`config.mk`:
```
export PLATFORM = asap7
export DESIGN_NAME = imem_boot_ctrl
export DESIGN_NICKNAME = d
export VERILOG_FILES = /design/src/rtl/imem_boot_ctrl_pkg.sv /design/src/rtl/sat_counter.sv /design/src/rtl/imem_boot_ctrl.sv
export SDC_FILE = /design/constraint.sdc
export NUM_CORES = 1
export LEC_CHECK = 0
export BUFFER_PORTS_ARGS = -buffer_cell BUFx4_ASAP7_75t_R
export CAP_MARGIN = 20
export CORE_MARGIN = 1
export CORE_UTILIZATION = 37
export CORNER = TC
export CTS_BUF_LIST = BUFx8_ASAP7_75t_R
export DETAILED_ROUTE_END_ITERATION = 8
export GPL_ROUTABILITY_DRIVEN = 0
export GPL_TIMING_DRIVEN = 0
export PLACE_DENSITY = 0.79
export SYNTH_ARGS = -nofsm -noshare
export SYNTH_HDL_FRONTEND = slang
export SYNTH_SLANG_ARGS = --single-unit
```
`constraint.sdc`:
```
# times in ps, capacitances in fF
create_clock -name clk -period 240 [get_ports clk]
set_clock_uncertainty 5 [all_clocks]
set_input_delay 48 -clock clk [delete_from_list [all_inputs] [get_ports clk]]
set_output_delay 48 -clock clk [all_outputs]
set_load 2 [all_outputs]
```
`src/rtl/imem_boot_ctrl_pkg.sv`:
```
// rtl/imem_boot_ctrl_pkg.sv - shared types and constants for the instruction-memory boot controller
package imem_boot_ctrl_pkg;

  typedef enum logic [2:0] {
    ST_LOAD  = 3'd0,
    ST_READY = 3'd1,
    ST_RUN   = 3'd2,
    ST_HALT  = 3'd3
  } state_e;

  localparam logic [31:0] NOP_INSTR  = 32'h0000_0000;
  localparam int          DEF_ADDR_W = 4;
  localparam int          DEF_DEPTH  = 16;
  localparam int          RUN_CNT_W  = 16;

endpackage

```
`src/rtl/sat_counter.sv`:
```
// rtl/sat_counter.sv - up-counter with synchronous clear that sticks at all-ones
module sat_counter #(
  parameter int W = 16
) (
  input  logic         clk,
  input  logic         rst,
  input  logic         inc_i,
  input  logic         clr_i,
  output logic [W-1:0] count_o
);

  logic [W-1:0] cnt_q;

  always_ff @(posedge clk) begin
    if (rst || clr_i) begin
      cnt_q <= '0;
    end else if (inc_i && (cnt_q != {W{1'b1}})) begin
      cnt_q <= cnt_q + W'(1);
    end
  end

  assign count_o = cnt_q;

endmodule

```
`src/rtl/imem_boot_ctrl.sv`:
```
// rtl/imem_boot_ctrl.sv - load/run/halt sequencer sharing the instruction-memory port between loader and CPU fetch
// Optional PC bounds checking against the loaded length: IMEM_BOUNDS_CHECK_EN
module imem_boot_ctrl
  import imem_boot_ctrl_pkg::*;
#(
  parameter int ADDR_W = DEF_ADDR_W,
  parameter int DEPTH  = DEF_DEPTH,
  parameter int DATA_W = 32
) (
  input  logic                 clk,
  input  logic                 rst,
  input  logic                 ld_valid,
  output logic                 ld_ready,
  input  logic [DATA_W-1:0]    ld_data,
  input  logic                 ld_last,
  input  logic                 start,
  input  logic                 halt_req,
  input  logic                 reload,
  input  logic [31:0]          pc,
  output logic [ADDR_W-1:0]    imem_addr,
  output logic [DATA_W-1:0]    imem_wdata,
  output logic                 imem_we,
  input  logic [DATA_W-1:0]    imem_rdata,
  output logic [DATA_W-1:0]    instr,
  output logic                 cpu_rst,
  output logic                 cpu_run,
  output logic [ADDR_W:0]      prog_len,
  output logic [RUN_CNT_W-1:0] run_cycles,
  output logic                 fetch_err,
  output logic [2:0]           state
);

  localparam logic [ADDR_W:0] DEPTH_L = (ADDR_W+1)'(DEPTH);

  state_e            state_q;
  logic [ADDR_W-1:0] wr_ptr_q;
  logic [ADDR_W:0]   prog_len_q;
  logic [ADDR_W:0]   prog_len_inc;
  logic              start_pend_q;
  logic              fetch_err_q;
  logic              cpu_rst_q;
  logic              cpu_run_q;
  logic              in_run;
  logic              accept;
  logic              oob;
  logic              run_clr;

  assign in_run       = (state_q == ST_RUN);
  assign ld_ready     = (state_q == ST_LOAD);
  assign accept       = ld_valid && ld_ready;
  assign prog_len_inc = prog_len_q + (ADDR_W+1)'(1);

`ifdef IMEM_BOUNDS_CHECK_EN
  assign oob = in_run && (pc >= {{(31-ADDR_W){1'b0}}, prog_len_q});
`else
  // Without bounds checking the upper PC bits are dropped, so fetches wrap modulo DEPTH.
  logic unused_pc_hi;
  assign unused_pc_hi = ^pc[31:ADDR_W];
  assign oob          = 1'b0;
`endif

  always_ff @(posedge clk) begin
    if (rst) begin
      state_q      <= ST_LOAD;
      wr_ptr_q     <= '0;
      prog_len_q   <= '0;
      start_pend_q <= 1'b0;
      fetch_err_q  <= 1'b0;
      cpu_rst_q    <= 1'b1;
      cpu_run_q    <= 1'b0;
    end else begin
      case (state_q)
        ST_LOAD: begin
          if (start) start_pend_q <= 1'b1;
          if (accept) begin
            wr_ptr_q   <= wr_ptr_q + ADDR_W'(1);
            prog_len_q <= prog_len_inc;
            if (ld_last || (prog_len_inc == DEPTH_L)) state_q <= ST_READY;
          end
        end
        ST_READY: begin
          if (reload) begin
            state_q      <= ST_LOAD;
            prog_len_q   <= '0;
            wr_ptr_q     <= '0;
            start_pend_q <= 1'b0;
          end else if (start || start_pend_q) begin
            state_q      <= ST_RUN;
            start_pend_q <= 1'b0;
            cpu_rst_q    <= 1'b0;
            cpu_run_q    <= 1'b1;
          end
        end
        ST_RUN: begin
          // An explicit halt wins, so a simultaneous bad fetch is not flagged.
          if (halt_req || oob) begin
            state_q   <= ST_HALT;
            cpu_run_q <= 1'b0;
            if (!halt_req) fetch_err_q <= 1'b1;
          end
        end
        ST_HALT: begin
          if (reload) begin
            state_q     <= ST_LOAD;
            prog_len_q  <= '0;
            wr_ptr_q    <= '0;
            fetch_err_q <= 1'b0;
            cpu_rst_q   <= 1'b1;
          end
        end
        default: begin
          state_q   <= ST_LOAD;
          cpu_rst_q <= 1'b1;
          cpu_run_q <= 1'b0;
        end
      endcase
    end
  end

  assign run_clr = (state_q == ST_HALT) && reload;

  sat_counter #(
    .W(RUN_CNT_W)
  ) u_run_cnt (
    .clk    (clk),
    .rst    (rst),
    .inc_i  (in_run),
    .clr_i  (run_clr),
    .count_o(run_cycles)
  );

  assign imem_addr  = in_run ? pc[ADDR_W-1:0] : wr_ptr_q;
  assign imem_wdata = ld_data;
  assign imem_we    = accept;
  assign instr      = (in_run && !oob) ? imem_rdata : DATA_W'(NOP_INSTR);
  assign cpu_rst    = cpu_rst_q;
  assign cpu_run    = cpu_run_q;
  assign prog_len   = prog_len_q;
  assign fetch_err  = fetch_err_q;
  assign state      = state_q;

endmodule

```
==> reports/qor.csv, run 1 <==
stage,metric,value,unit
route,drt drc,0,
final_layout,"commonest non-fill, non-tap cell in the layout",BUFx4,
final_layout,share of cells above drive strength 1,0.616,
cts,Worst-path clk slew,14,ps
worst_setup_path,reg2reg end,u_run_cnt.count_o[9]$_SDFFE_PP0P_,
worst_setup_path,"Arr. time, crit path",226,ps
cts,hold_buf cts,0,
cts,CTS HTree Levels,2,
timing,final setup vio count,57,
min_path,Hold Path Origin,rst,
worst_setup_path,critical path class,register to primary output,
cts,Sink Count,30,
final_layout,most frequent cells in the layout,"BUFx4, AND3x1, BUFx4f",
floorplanning,core area,75.1,um2
floorplanning,die area,116,um2
worst_setup_path,FF-to-FF Start,state[1]$_SDFFE_PP0P_,
min_path,hold depth,2,
placed_design,Placed Cells,463,
timing,Final Hold Viols,0,
route,via count,2997,
timing,"Slew Viols, Final",0,
route,vias per cell,5.89,
synth,sequential share of the synthesized area,0.307,
final_layout,fin cells,509,
grt,first-pass GRT wire length,1.35,mm
min_path,Hold Crit Class,input port to register,
final_layout,nets@finish,547,
floorplanning,num rows,32,
timing,Fmax,3.59,GHz
run_status,status,finished with violations,
cts,clk buf depth,2,
timing,actual slew at the worst max-slew pin,56.5,ps
placed_design,final HPWL from detailed placement,675,um
route,Routed WL per cell,1.72,um
route,initial drt markers,44,
power_and_ir_drop,Pleak,0.0653,uW
worst_setup_path,CP Capture Type,primary output,
floorplanning,die width,10.8,um
timing,unrepaired setup endpoints after global routing,yes,
route,remaining antenna violation count,0,
final_layout,# diodes,0,
synth,synthesized area,28.5,um2
placed_design,pre-CTS WS,-45.2,ps
worst_setup_path,Reg2Reg Setup Slack,-32,ps
route,Pre-Repair DR Iteration Count,3,
synth,Yosys warnings,1,
flow_run,MaxCap Viol Count,0,
placed_design,port buffer count,137,
worst_setup_path,Reg2Reg Depth,7,
synth,Cells after Synth,261,
synth,Yosys reg bits,30,
cts,Root Buffer,BUFx8,
timing,Hold Slack,15.9,ps
power_and_ir_drop,total power,669,uW
floorplanning,I/O pins,200,
timing,period utilisation layout,1.16,
min_path,hold-critical path endpoint,state[0]$_SDFFE_PP0P_,
route,DRT Wirelength,876,um
power_and_ir_drop,Power Density,12800,mW/mm2
grt,GRT overflow,0,
power_and_ir_drop,Peak VDD IR,0.00391,V
run_status,failing checks,setup timing,
worst_setup_path,Crit path required time,187,ps
synth,Synth cell types,27,
timing,relative slew slack,0.823,
cts,CTS Buf Count,5,
cts,CTS tree,done,
worst_setup_path,Critical Path Source Type,register,
synth,syn avg cell area,0.109,um2
grt,Overall Global Routing Usage,0.0912,
grt,pin count of the biggest net entering global routing,11,
worst_setup_path,CP Max Fanout,8,
cts,Clock Latency Late Sink,47,ps
grt,vias in the first global route,3042,
floorplanning,starting density of the core,0.379,
final_layout,fillers,372,
final_layout,Layout area overhead,84.2,%
timing,Tmin final,279,ps
floorplanning,height of the die,10.8,um
timing,final worst slack,-38.6,ps
-- final cells by class --
class	count	area, um2	area share
clock buffer	8	1.40	0.0267
tap	64	1.87	0.0356
inverter	34	1.62	0.0309
sequential	30	8.75	0.167
multi-input combinational	149	15.2	0.290
tie	2	0.0875	0.00167
timing repair buffer	176	18.8	0.358
buffer	46	4.78	0.0912
-- critical path, cell delays in order, from the launching register on --
cell      delay [ps]
DFFHQNx1          57
BUFx6f            25
INVx5             10
BUFx12f           22
BUFx12f           19
AND3x1            25
BUFx4f            20
-- sequential cells by signal (all words and copies together) (netlist names) --
register	flops
cpu_rst	1
start_pend_q	1
state	2
prog_len	5
wr_ptr_q	4
cpu_run	1
u_run_cnt.count_o	16
-- cells by family (layout without fill, tap and decap cells) --
logic type,Yosys count,in the layout,synth area share
AOI/OAI and AO/OA,35,35,0.134
xor gates and xnor gates,6,6,0.0343
buffers and inverters,81,264,0.175
DFF,30,30,0.307
other,1,2,0.00154
and+or+nand+nor,108,108,0.348
-- how the worst max path moves through the flow --
stage                                      start                                 end  cells past startpoint
6_report                   state[1]$_SDFFE_PP0P_                           instr[28]                      6
5_1_grt                    state[1]$_SDFFE_PP0P_                           instr[28]                      6
2_1_floorplan  u_run_cnt.count_o[0]$_SDFFE_PP0P_  u_run_cnt.count_o[10]$_SDFFE_PP0P_                      5
3_3_place_gp   u_run_cnt.count_o[0]$_SDFFE_PP0P_  u_run_cnt.count_o[10]$_SDFFE_PP0P_                      5
4_1_cts                    state[1]$_SDFFE_PP0P_                           instr[28]                      6
3_5_place_dp   u_run_cnt.count_o[0]$_SDFFE_PP0P_  u_run_cnt.count_o[10]$_SDFFE_PP0P_                      5
-- report_power, final --
| part | switching [uW] | internal [uW] |
|---|---|---|
| registers | 8.71 | 166 |
| logic | 133 | 194 |
| clock network | 54.4 | 112 |
-- through the flow --
step,cell area (um2),util,TNS [ps]
6_report,52.5,0.698,-1653
2_1_floorplan,28.7,-,-265
5_1_grt,52.5,0.698,-1964
4_1_cts,51.9,0.691,-1530
3_5_place_dp,44.5,0.593,-1331
3_3_place_gp,44.5,0.593,-1194
-- what timing repair did --
| action | in CTS | in global routing |
|---|---|---|
| setup endpoints to repair | 57 | 59 |
| hold endpoints to repair | 0 | 0 |
| gates resized for setup | 85 | 6 |
| cloned | 5 | 0 |
| pin swaps | 14 | 4 |
| setup buffers | 28 | 6 |
-- layer usage --
layer	up-vias	global-route usage	wire (um)	share of wire
M7	-	0	0	0
M4	104	0.0488	118	0.13
M5	0	0.0324	74	0.084
M6	0	0	0	0
M3	239	0.186	407	0.46
M2	1450	0.177	275	0.31
M1	1204	-	-	-
-- synthesized netlist by cell type --
cell type  number  area [um2]
AND3x1         44        3.85
BUFx2          44        3.21
INVx1          33        1.44
DFFHQNx1       30        8.75
AND2x2         13        1.14
AO21x1         13        1.14
NAND2x1        13        1.14
OR3x1          10       0.875
OR4x1           9       0.919
OA21x2          8       0.816
OA211x2         7       0.816
NOR2x1          6       0.525
AND4x1          4       0.408
XNOR2x2         4       0.642
AOI211x1        3       0.525
BUFx3           3       0.262
OR2x2           3       0.262
AND5x1          2       0.233
AO221x1         2       0.292
NOR3x1          2       0.321
OR5x1           2       0.233
AOI21x1         1       0.117
INVx3           1      0.0729
OAI21x1         1       0.117
TIELOx1         1      0.0437
XNOR2x1         1       0.175
XOR2x2          1       0.160
No activity file was read; power rests on OpenSTA's default activity.
==> run 2: changes to the inputs <==
- CORE_ASPECT_RATIO: not set -> 1.5
- CORE_UTILIZATION: 37 -> 38
- PLACE_DENSITY: 0.79 -> not set
- PLACE_DENSITY_LB_ADDON: not set -> 0.12
- SYNTH_HIERARCHICAL: not set -> 1
- SYNTH_MINIMUM_KEEP_SIZE: not set -> 0
==> run 2 against run 1 <==
Effect of this change: the flow still finishes with violations (setup timing); synthesized cell count up 6.1%; flip-flop and latch count did not move; final cell count grew 5.3%; power shrank 20%; global-route usage is 0.094 points lower; non-clock buffer count fell by 4; worst setup slack improved by 7.6 ps.
==> reports/qor.csv, run 2 <==
stage,metric,value,unit,change
run_status,status,finished with violations,,unchanged
run_status,failing checks,setup timing,,unchanged
placed_design,pre-CTS WS,-31.7,ps,was -45.2 ps
cts,CTS Buf Count,5,,unchanged
timing,"Slew Viols, Final",0,,unchanged
power_and_ir_drop,sw frac,0.271,,was 0.293
power_and_ir_drop,total power,535,uW,was 669 uW
power_and_ir_drop,Sequential Power Share,0.305,,was 0.262
route,drt drc,0,,unchanged
flow_run,MaxCap Viol Count,0,,unchanged
placed_design,Placed Cells,495,,was 463
synth,Synth Flop Type,DFFHQNx1,,unchanged
power_and_ir_drop,Clock Power Share,0.308,,was 0.249
route,remaining antenna violation count,0,,unchanged
synth,Synth async-reset ratio,0,,unchanged
cts,Sink Count,30,,unchanged
synth,sequential share of the synthesized area,0.285,,was 0.307
cts,clk buf depth,2,,unchanged
grt,pin count of the biggest net entering global routing,11,,unchanged
synth,syn avg cell area,0.111,um2,was 0.109 um2
floorplanning,die area,121,um2,was 116 um2
floorplanning,core area,78.7,um2,was 75.1 um2
worst_setup_path,Critical Path Source Type,register,,unchanged
floorplanning,height of the die,13.0,um,was 10.8 um
min_path,Hold Crit Class,input port to register,,unchanged
final_layout,max reg flops,16,,unchanged
final_layout,"commonest non-fill, non-tap cell in the layout",BUFx4,,unchanged
synth,most frequent cells after synthesis,"AND3x1, BUFx2, INVx1, DFFHQNx1, OR3x1",,"was AND3x1, BUFx2, INVx1, DFFHQNx1"
synth,adder-cell area share of the yosys netlist,0,,unchanged
final_layout,post-route cell area,53.4,um2,was 52.5 um2
cts,Root Buffer,BUFx8,,unchanged
cts,CTS tree,done,,unchanged
route,Routed WL per cell,1.73,um,was 1.72 um
power_and_ir_drop,cell-internal power,390,uW,was 473 uW
placed_design,final HPWL from detailed placement,751,um,was 675 um
floorplanning,num rows,40,,was 32
cts,CTS HTree Levels,2,,unchanged
timing,actual slew at the worst max-slew pin,60.5,ps,was 56.5 ps
floorplanning,I/O pins,200,,unchanged
cts,Clock Latency Late Sink,46,ps,was 47 ps
min_path,Hold Path Origin,halt_req,,was rst
synth,Area contributors post-synth,"DFFHQNx1, AND3x1, BUFx2",,unchanged
final_layout,most frequent cells in the layout,"BUFx4, AND3x1, BUFx2",,"was BUFx4, AND3x1, BUFx4f"
timing,Setup TNS Final,-1175,ps,was -1653 ps
timing,Fmax,3.69,GHz,was 3.59 GHz
worst_setup_path,Worst Setup SP,state[0]$_SDFFE_PP0P_,,was state[1]$_SDFFE_PP0P_
synth,synthesized area,30.7,um2,was 28.5 um2
grt,M4 GRT Util,0.0465,,was 0.0488
worst_setup_path,"Arr. time, crit path",218,ps,was 226 ps
worst_setup_path,CP Capture Type,primary output,,unchanged
route,via count,3133,,was 2997
worst_setup_path,FF-to-FF Start,state[0]$_SDFFE_PP0P_,,was state[1]$_SDFFE_PP0P_
grt,first-pass GRT wire length,1.41,mm,was 1.35 mm
final_layout,Layout area overhead,74.2,%,was 84.2%
synth,share of the synthesized area in the top cell type,0.285,,was 0.307
worst_setup_path,Crit path required time,187,ps,about the same
synth,main combinational cell family by area after synthesis,simple AND/OR/NAND/NOR gates,,unchanged
route,M2 wire length,267,um,was 275 um
power_and_ir_drop,Power Density,10000,mW/mm2,was 12800 mW/mm2
synth,XOR/XNOR Fraction of Synth Area,0,,was 0.0343
timing,final worst slack,-31.1,ps,was -38.6 ps
grt,M3 Use GR,0.184,,was 0.186
power_and_ir_drop,Pleak,0.0633,uW,was 0.0653 uW
grt,vias in the first global route,3190,,was 3042
placed_design,port buffer count,137,,unchanged
synth,Compound-Gate Fraction of Synth Area,0.205,,was 0.134
worst_setup_path,CP Max Fanout,5,,was 8
synth,Synth cell types,33,,was 27
synth,Yosys warnings,33,,was 1
route,DR WL M3,445,um,was 407 um
route,initial drt markers,38,,was 44
grt,M2 GRT Util,0.153,,was 0.177
power_and_ir_drop,Peak VDD IR,0.00271,V,was 0.00391 V
synth,Cells after Synth,277,,was 261
grt,grt peak-use layer,M3,,unchanged
cts,Worst-path clk slew,14,ps,about the same
floorplanning,die width,9.33,um,was 10.8 um
route,vias per cell,5.85,,was 5.89
final_layout,fin cells,536,,was 509
timing,Tmin final,271,ps,was 279 ps
power_and_ir_drop,Net Sw Power,145,uW,was 196 uW
grt,GRT overflow,0,,unchanged
power_and_ir_drop,Comb pwr share,0.386,,was 0.489
placed_design,placed cell area,47.4,um2,was 44.5 um2
synth,post-synthesis simple-gate area fraction,0.328,,was 0.348
worst_setup_path,critical path class,register to primary output,,unchanged
synth,"count leader, synth",AND3x1,,
timing,Final Hold Viols,0,,unchanged
route,Pre-Repair DR Iteration Count,3,,unchanged
final_layout,share of cells above drive strength 1,0.592,,was 0.616
final_layout,nets@finish,558,,was 547
timing,final setup vio count,60,,was 57
timing,relative slew slack,0.811,,was 0.823
route,DRT Wirelength,926,um,was 876 um
grt,Overall Global Routing Usage,0.0902,,was 0.0912
timing,unrepaired setup endpoints after global routing,yes,,unchanged
route,M4 routed WL,99,um,was 118 um
synth,Yosys reg bits,30,,unchanged
timing,period utilisation layout,1.13,,was 1.16
synth,"area leader, netlist",DFFHQNx1,,unchanged
final_layout,# diodes,0,,unchanged
floorplanning,starting density of the core,0.389,,was 0.379
-- run 2: cell types whose count changed in the layout (fill, tap and decap cells not counted), sizes merged, moves of 5 or more --
| cell | before | now |
|---|---|---|
| AOI21 | 1 | 9 |
| NAND2 | 13 | 5 |
| OR3 | 10 | 17 |
| AO31 | 0 | 6 |
| AND2 | 13 | 8 |
| NOR2 | 6 | 11 |
| OA211 | 7 | 2 |
| XNOR2 | 5 | 0 |
-- run 2: cells by family after synthesis --
kind of cell,after synthesis
AND/OR/NAND/NOR,108
other,1
AO/OA/AOI/OAI,51
flip-flops,30
buffers and inverters,87
-- run 2: area by class of cell --
| type | count | area (um2) |
|---|---|---|
| timing repair buffer | 170 | 18.1 |
| fill | 449 | 25.3 |
| tap | 80 | 2.33 |
| multi-input combinational | 160 | 17.0 |
| inverter | 37 | 1.84 |
| sequential | 30 | 8.75 |
| tie | 2 | 0.0875 |
| clock buffer | 8 | 1.40 |
| timing repair inverter | 1 | 0.0875 |
| buffer | 48 | 3.83 |
-- run 2: worst paths after layout --
path	endpoint	slack, ps	cells after the start
worst max-delay path	imem_addr[0]	-31	5
worst min-delay path	cpu_run$_SDFFE_PP0P_	32	3
worst max register to register	u_run_cnt/count_o[14]$_SDFFE_PP0P_	-27	7
worst min register to register	u_run_cnt/count_o[10]$_SDFFE_PP0P_	57	1
-- run 2: worst max-delay path, stage by stage (launching register included) --
cell,delay (ps)
DFFHQNx1,61
BUFx6f,25
AND2x6,27
NOR2x1,11
AO21x1,26
BUFx4f,19
-- run 2: stage by stage --
step | hold WS [ps] | utilization
floorplan | 52.4 | -
global placement | 57.0 | 0.602
detailed placement | 57.3 | 0.602
CTS | 32.1 | 0.659
global route | 32.5 | 0.679
finish | 32.3 | 0.679
-- run 2: timing repair --
action | 4_1_cts | 5_1_grt
setup buffers | 22 | 11
gates resized for setup | 30 | 21
pin swaps | 15 | 19
hold endpoints to repair | 0 | 0
hold buffers | 0 | 0
endpoints found under the setup margin | 56 | 66
cloned | 3 | 0
-- run 2: routing by layer --
layer,share of wire,vias up
M3,0.48,250
M2,0.29,1490
M4,0.11,131
M7,0,-
M1,-,1262
M5,0.12,0
M6,0,0
-- run 2: power groups by stage --
stage	combinational (uW)	clock [uW]	sequential, uW
6_report	207	165	163
4_1_cts	195	166	163
3_5_place_dp	173	0	168
5_1_grt	215	172	164
3_3_place_gp	173	0	168
2_1_floorplan	102	0	167
==> run 3: changes to the inputs <==
- BUFFER_PORTS_ARGS: -buffer_cell BUFx4_ASAP7_75t_R -> -buffer_cell BUFx2_ASAP7_75t_R
==> run 3 against run 2 <==
Effect of this change: the run still ends with setup timing unresolved; final cell count grew 0.37%; power decreased by 11%; utilization decreased by 5.8 points; first-iteration DRC count did not move; critical path depth up 1; via count grew 0.48%; non-clock buffer count increased by 3; worst setup slack improved by 3.5 ps; register-to-register slack improved by 2 ps; routed wire length down 0.76%; sequential share of layout area up 1.5 points; global-route usage shrank 0.22 points; critical path type unchanged; critical endpoint unchanged; largest cell class unchanged; highest routed layer unchanged.
==> reports/qor.csv, run 3 (same netlist as run 2, synthesis figures left out) <==
stage,metric,value,unit,change
floorplanning,die width,9.33,um,unchanged
route,Pre-Repair DR Iteration Count,4,,was 3
route,initial drt markers,38,,unchanged
power_and_ir_drop,Pleak,0.0526,uW,was 0.0633 uW
worst_setup_path,Critical Path Source Type,register,,unchanged
final_layout,max reg flops,16,,unchanged
cts,CTS HTree Levels,2,,unchanged
worst_setup_path,CP Capture Type,primary output,,unchanged
final_layout,share of cells above drive strength 1,0.590,,was 0.592
timing,unrepaired setup endpoints after global routing,yes,,unchanged
grt,first-pass GRT wire length,1.38,mm,was 1.41 mm
final_layout,"commonest non-fill, non-tap cell in the layout",BUFx2,,was BUFx4
flow_run,MaxCap Viol Count,0,,unchanged
final_layout,# diodes,0,,unchanged
final_layout,most frequent cells in the layout,"BUFx2, BUFx3, AND3x1",,"was BUFx4, AND3x1, BUFx2"
cts,Sink Count,30,,unchanged
power_and_ir_drop,Peak VDD IR,0.00282,V,was 0.00271 V
grt,vias in the first global route,3186,,was 3190
run_status,failing checks,setup timing,,unchanged
worst_setup_path,Reg2Reg Setup Slack,-25,ps,was -27 ps
final_layout,nets@finish,560,,was 558
floorplanning,num rows,40,,unchanged
cts,hold_buf cts,0,,unchanged
placed_design,port buffer count,137,,unchanged
timing,"Slew Viols, Final",0,,unchanged
min_path,Hold Crit Class,input port to register,,unchanged
timing,Final Hold Viols,0,,unchanged
floorplanning,starting density of the core,0.389,,unchanged
placed_design,final HPWL from detailed placement,727,um,was 751 um
timing,Hold Slack,28.8,ps,was 32.3 ps
floorplanning,die area,121,um2,unchanged
floorplanning,I/O pins,200,,unchanged
power_and_ir_drop,Power Density,9770,mW/mm2,was 10000 mW/mm2
grt,GRT overflow,0,,unchanged
final_layout,Finished Core Util,0.621,,was 0.679
cts,clk buf depth,2,,unchanged
run_status,status,finished with violations,,unchanged
worst_setup_path,critical path class,register to primary output,,unchanged
timing,final setup vio count,59,,was 60
placed_design,Placed Cells,495,,unchanged
timing,relative slew slack,0.810,,was 0.811
cts,Clock Latency Late Sink,46,ps,about the same
route,remaining antenna violation count,0,,unchanged
timing,actual slew at the worst max-slew pin,60.8,ps,was 60.5 ps
cts,Root Buffer,BUFx8,,unchanged
route,drt drc,0,,unchanged
final_layout,Layout area overhead,59.4,%,was 74.2%
timing,final worst slack,-27.6,ps,was -31.1 ps
worst_setup_path,CP Max Fanout,8,,was 5
grt,Overall Global Routing Usage,0.0881,,was 0.0902
route,vias per cell,5.85,,about the same
worst_setup_path,Crit path required time,187,ps,about the same
worst_setup_path,"Arr. time, crit path",215,ps,was 218 ps
route,via count,3148,,was 3133
cts,CTS tree,done,,unchanged
route,DRT Wirelength,919,um,was 926 um
final_layout,post-route cell area,48.9,um2,was 53.4 um2
route,Routed WL per cell,1.71,um,was 1.73 um
cts,CTS Buf Count,5,,unchanged
final_layout,fin cells,538,,was 536
timing,Fmax,3.74,GHz,was 3.69 GHz
grt,pin count of the biggest net entering global routing,11,,unchanged
timing,Tmin final,268,ps,was 271 ps
placed_design,pre-CTS WS,-31.8,ps,was -31.7 ps
cts,Worst-path clk slew,13,ps,was 14 ps
floorplanning,core area,78.7,um2,unchanged
placed_design,placed cell area,43.4,um2,was 47.4 um2
floorplanning,height of the die,13.0,um,unchanged
timing,period utilisation layout,1.11,,was 1.13
run 3: changes by cell type in the layout (fill, tap and decap cells not counted), moves of 3 or more:
cell | before | now
BUFx4f | 9 | 0
BUFx4 | 128 | 1
BUFx2 | 35 | 167
BUFx3 | 31 | 42
INVx1 | 32 | 35
run 3: layout make-up:
class,instances,area [um2]
repair buffers,173,13.8
multi-input cells,160,17.1
clock buffers,6,1.05
plain buffers,48,3.91
fillers,485,29.8
flip-flops and latches,30,8.75
well taps,80,2.33
tie cells,2,0.0875
clock inverters,2,0.102
inverters,37,1.84
run 3: timing repair:
item                       CTS  global route
resized for setup           27             8
setup buffers               26             9
pin swaps                   20             7
cloned                       2             0
setup endpoints to repair   53            64
run 3: through the flow:
stage | power, uW | setup TNS, ps
after floorplan | 270 | -80.6
after global placement | 318 | -252
after detailed placement | 319 | -260
after CTS | 473 | -1186
after global routing | 492 | -1502
final | 478 | -1102
run 3: worst paths after layout:
check / from / to / cells after the start
max: state[1]$_SDFFE_PP0P_ / imem_addr[0] / 6
min reg2reg: cpu_run$_SDFFE_PP0P_ / cpu_run$_SDFFE_PP0P_ / 2
min: halt_req / cpu_run$_SDFFE_PP0P_ / 3
max reg2reg: state[1]$_SDFFE_PP0P_ / u_run_cnt/count_o[14]$_SDFFE_PP0P_ / 8
run 3: layer usage:
layer	routed length [um]	part of all wire	track usage
M2	271	0.29	0.143
M3	447	0.49	0.192
M4	105	0.11	0.0509
M5	95	0.10	0.0460
M6	0	0	0
M7	0	0	0
run 3: worst max-delay path, stage by stage, from the launching register on:
cell and delay, ps:
DFFHQNx1 52, BUFx6f 23, INVx6 10, AND2x6 26, NOR2x1 11, AO21x1 25, BUFx3 19
run 3: power by group:
part / internal [uW] / switching (uW) / total (uW)
clock network: 86.3 / 53.7 / 140
logic: 90.2 / 84.3 / 175
registers: 158 / 4.82 / 163
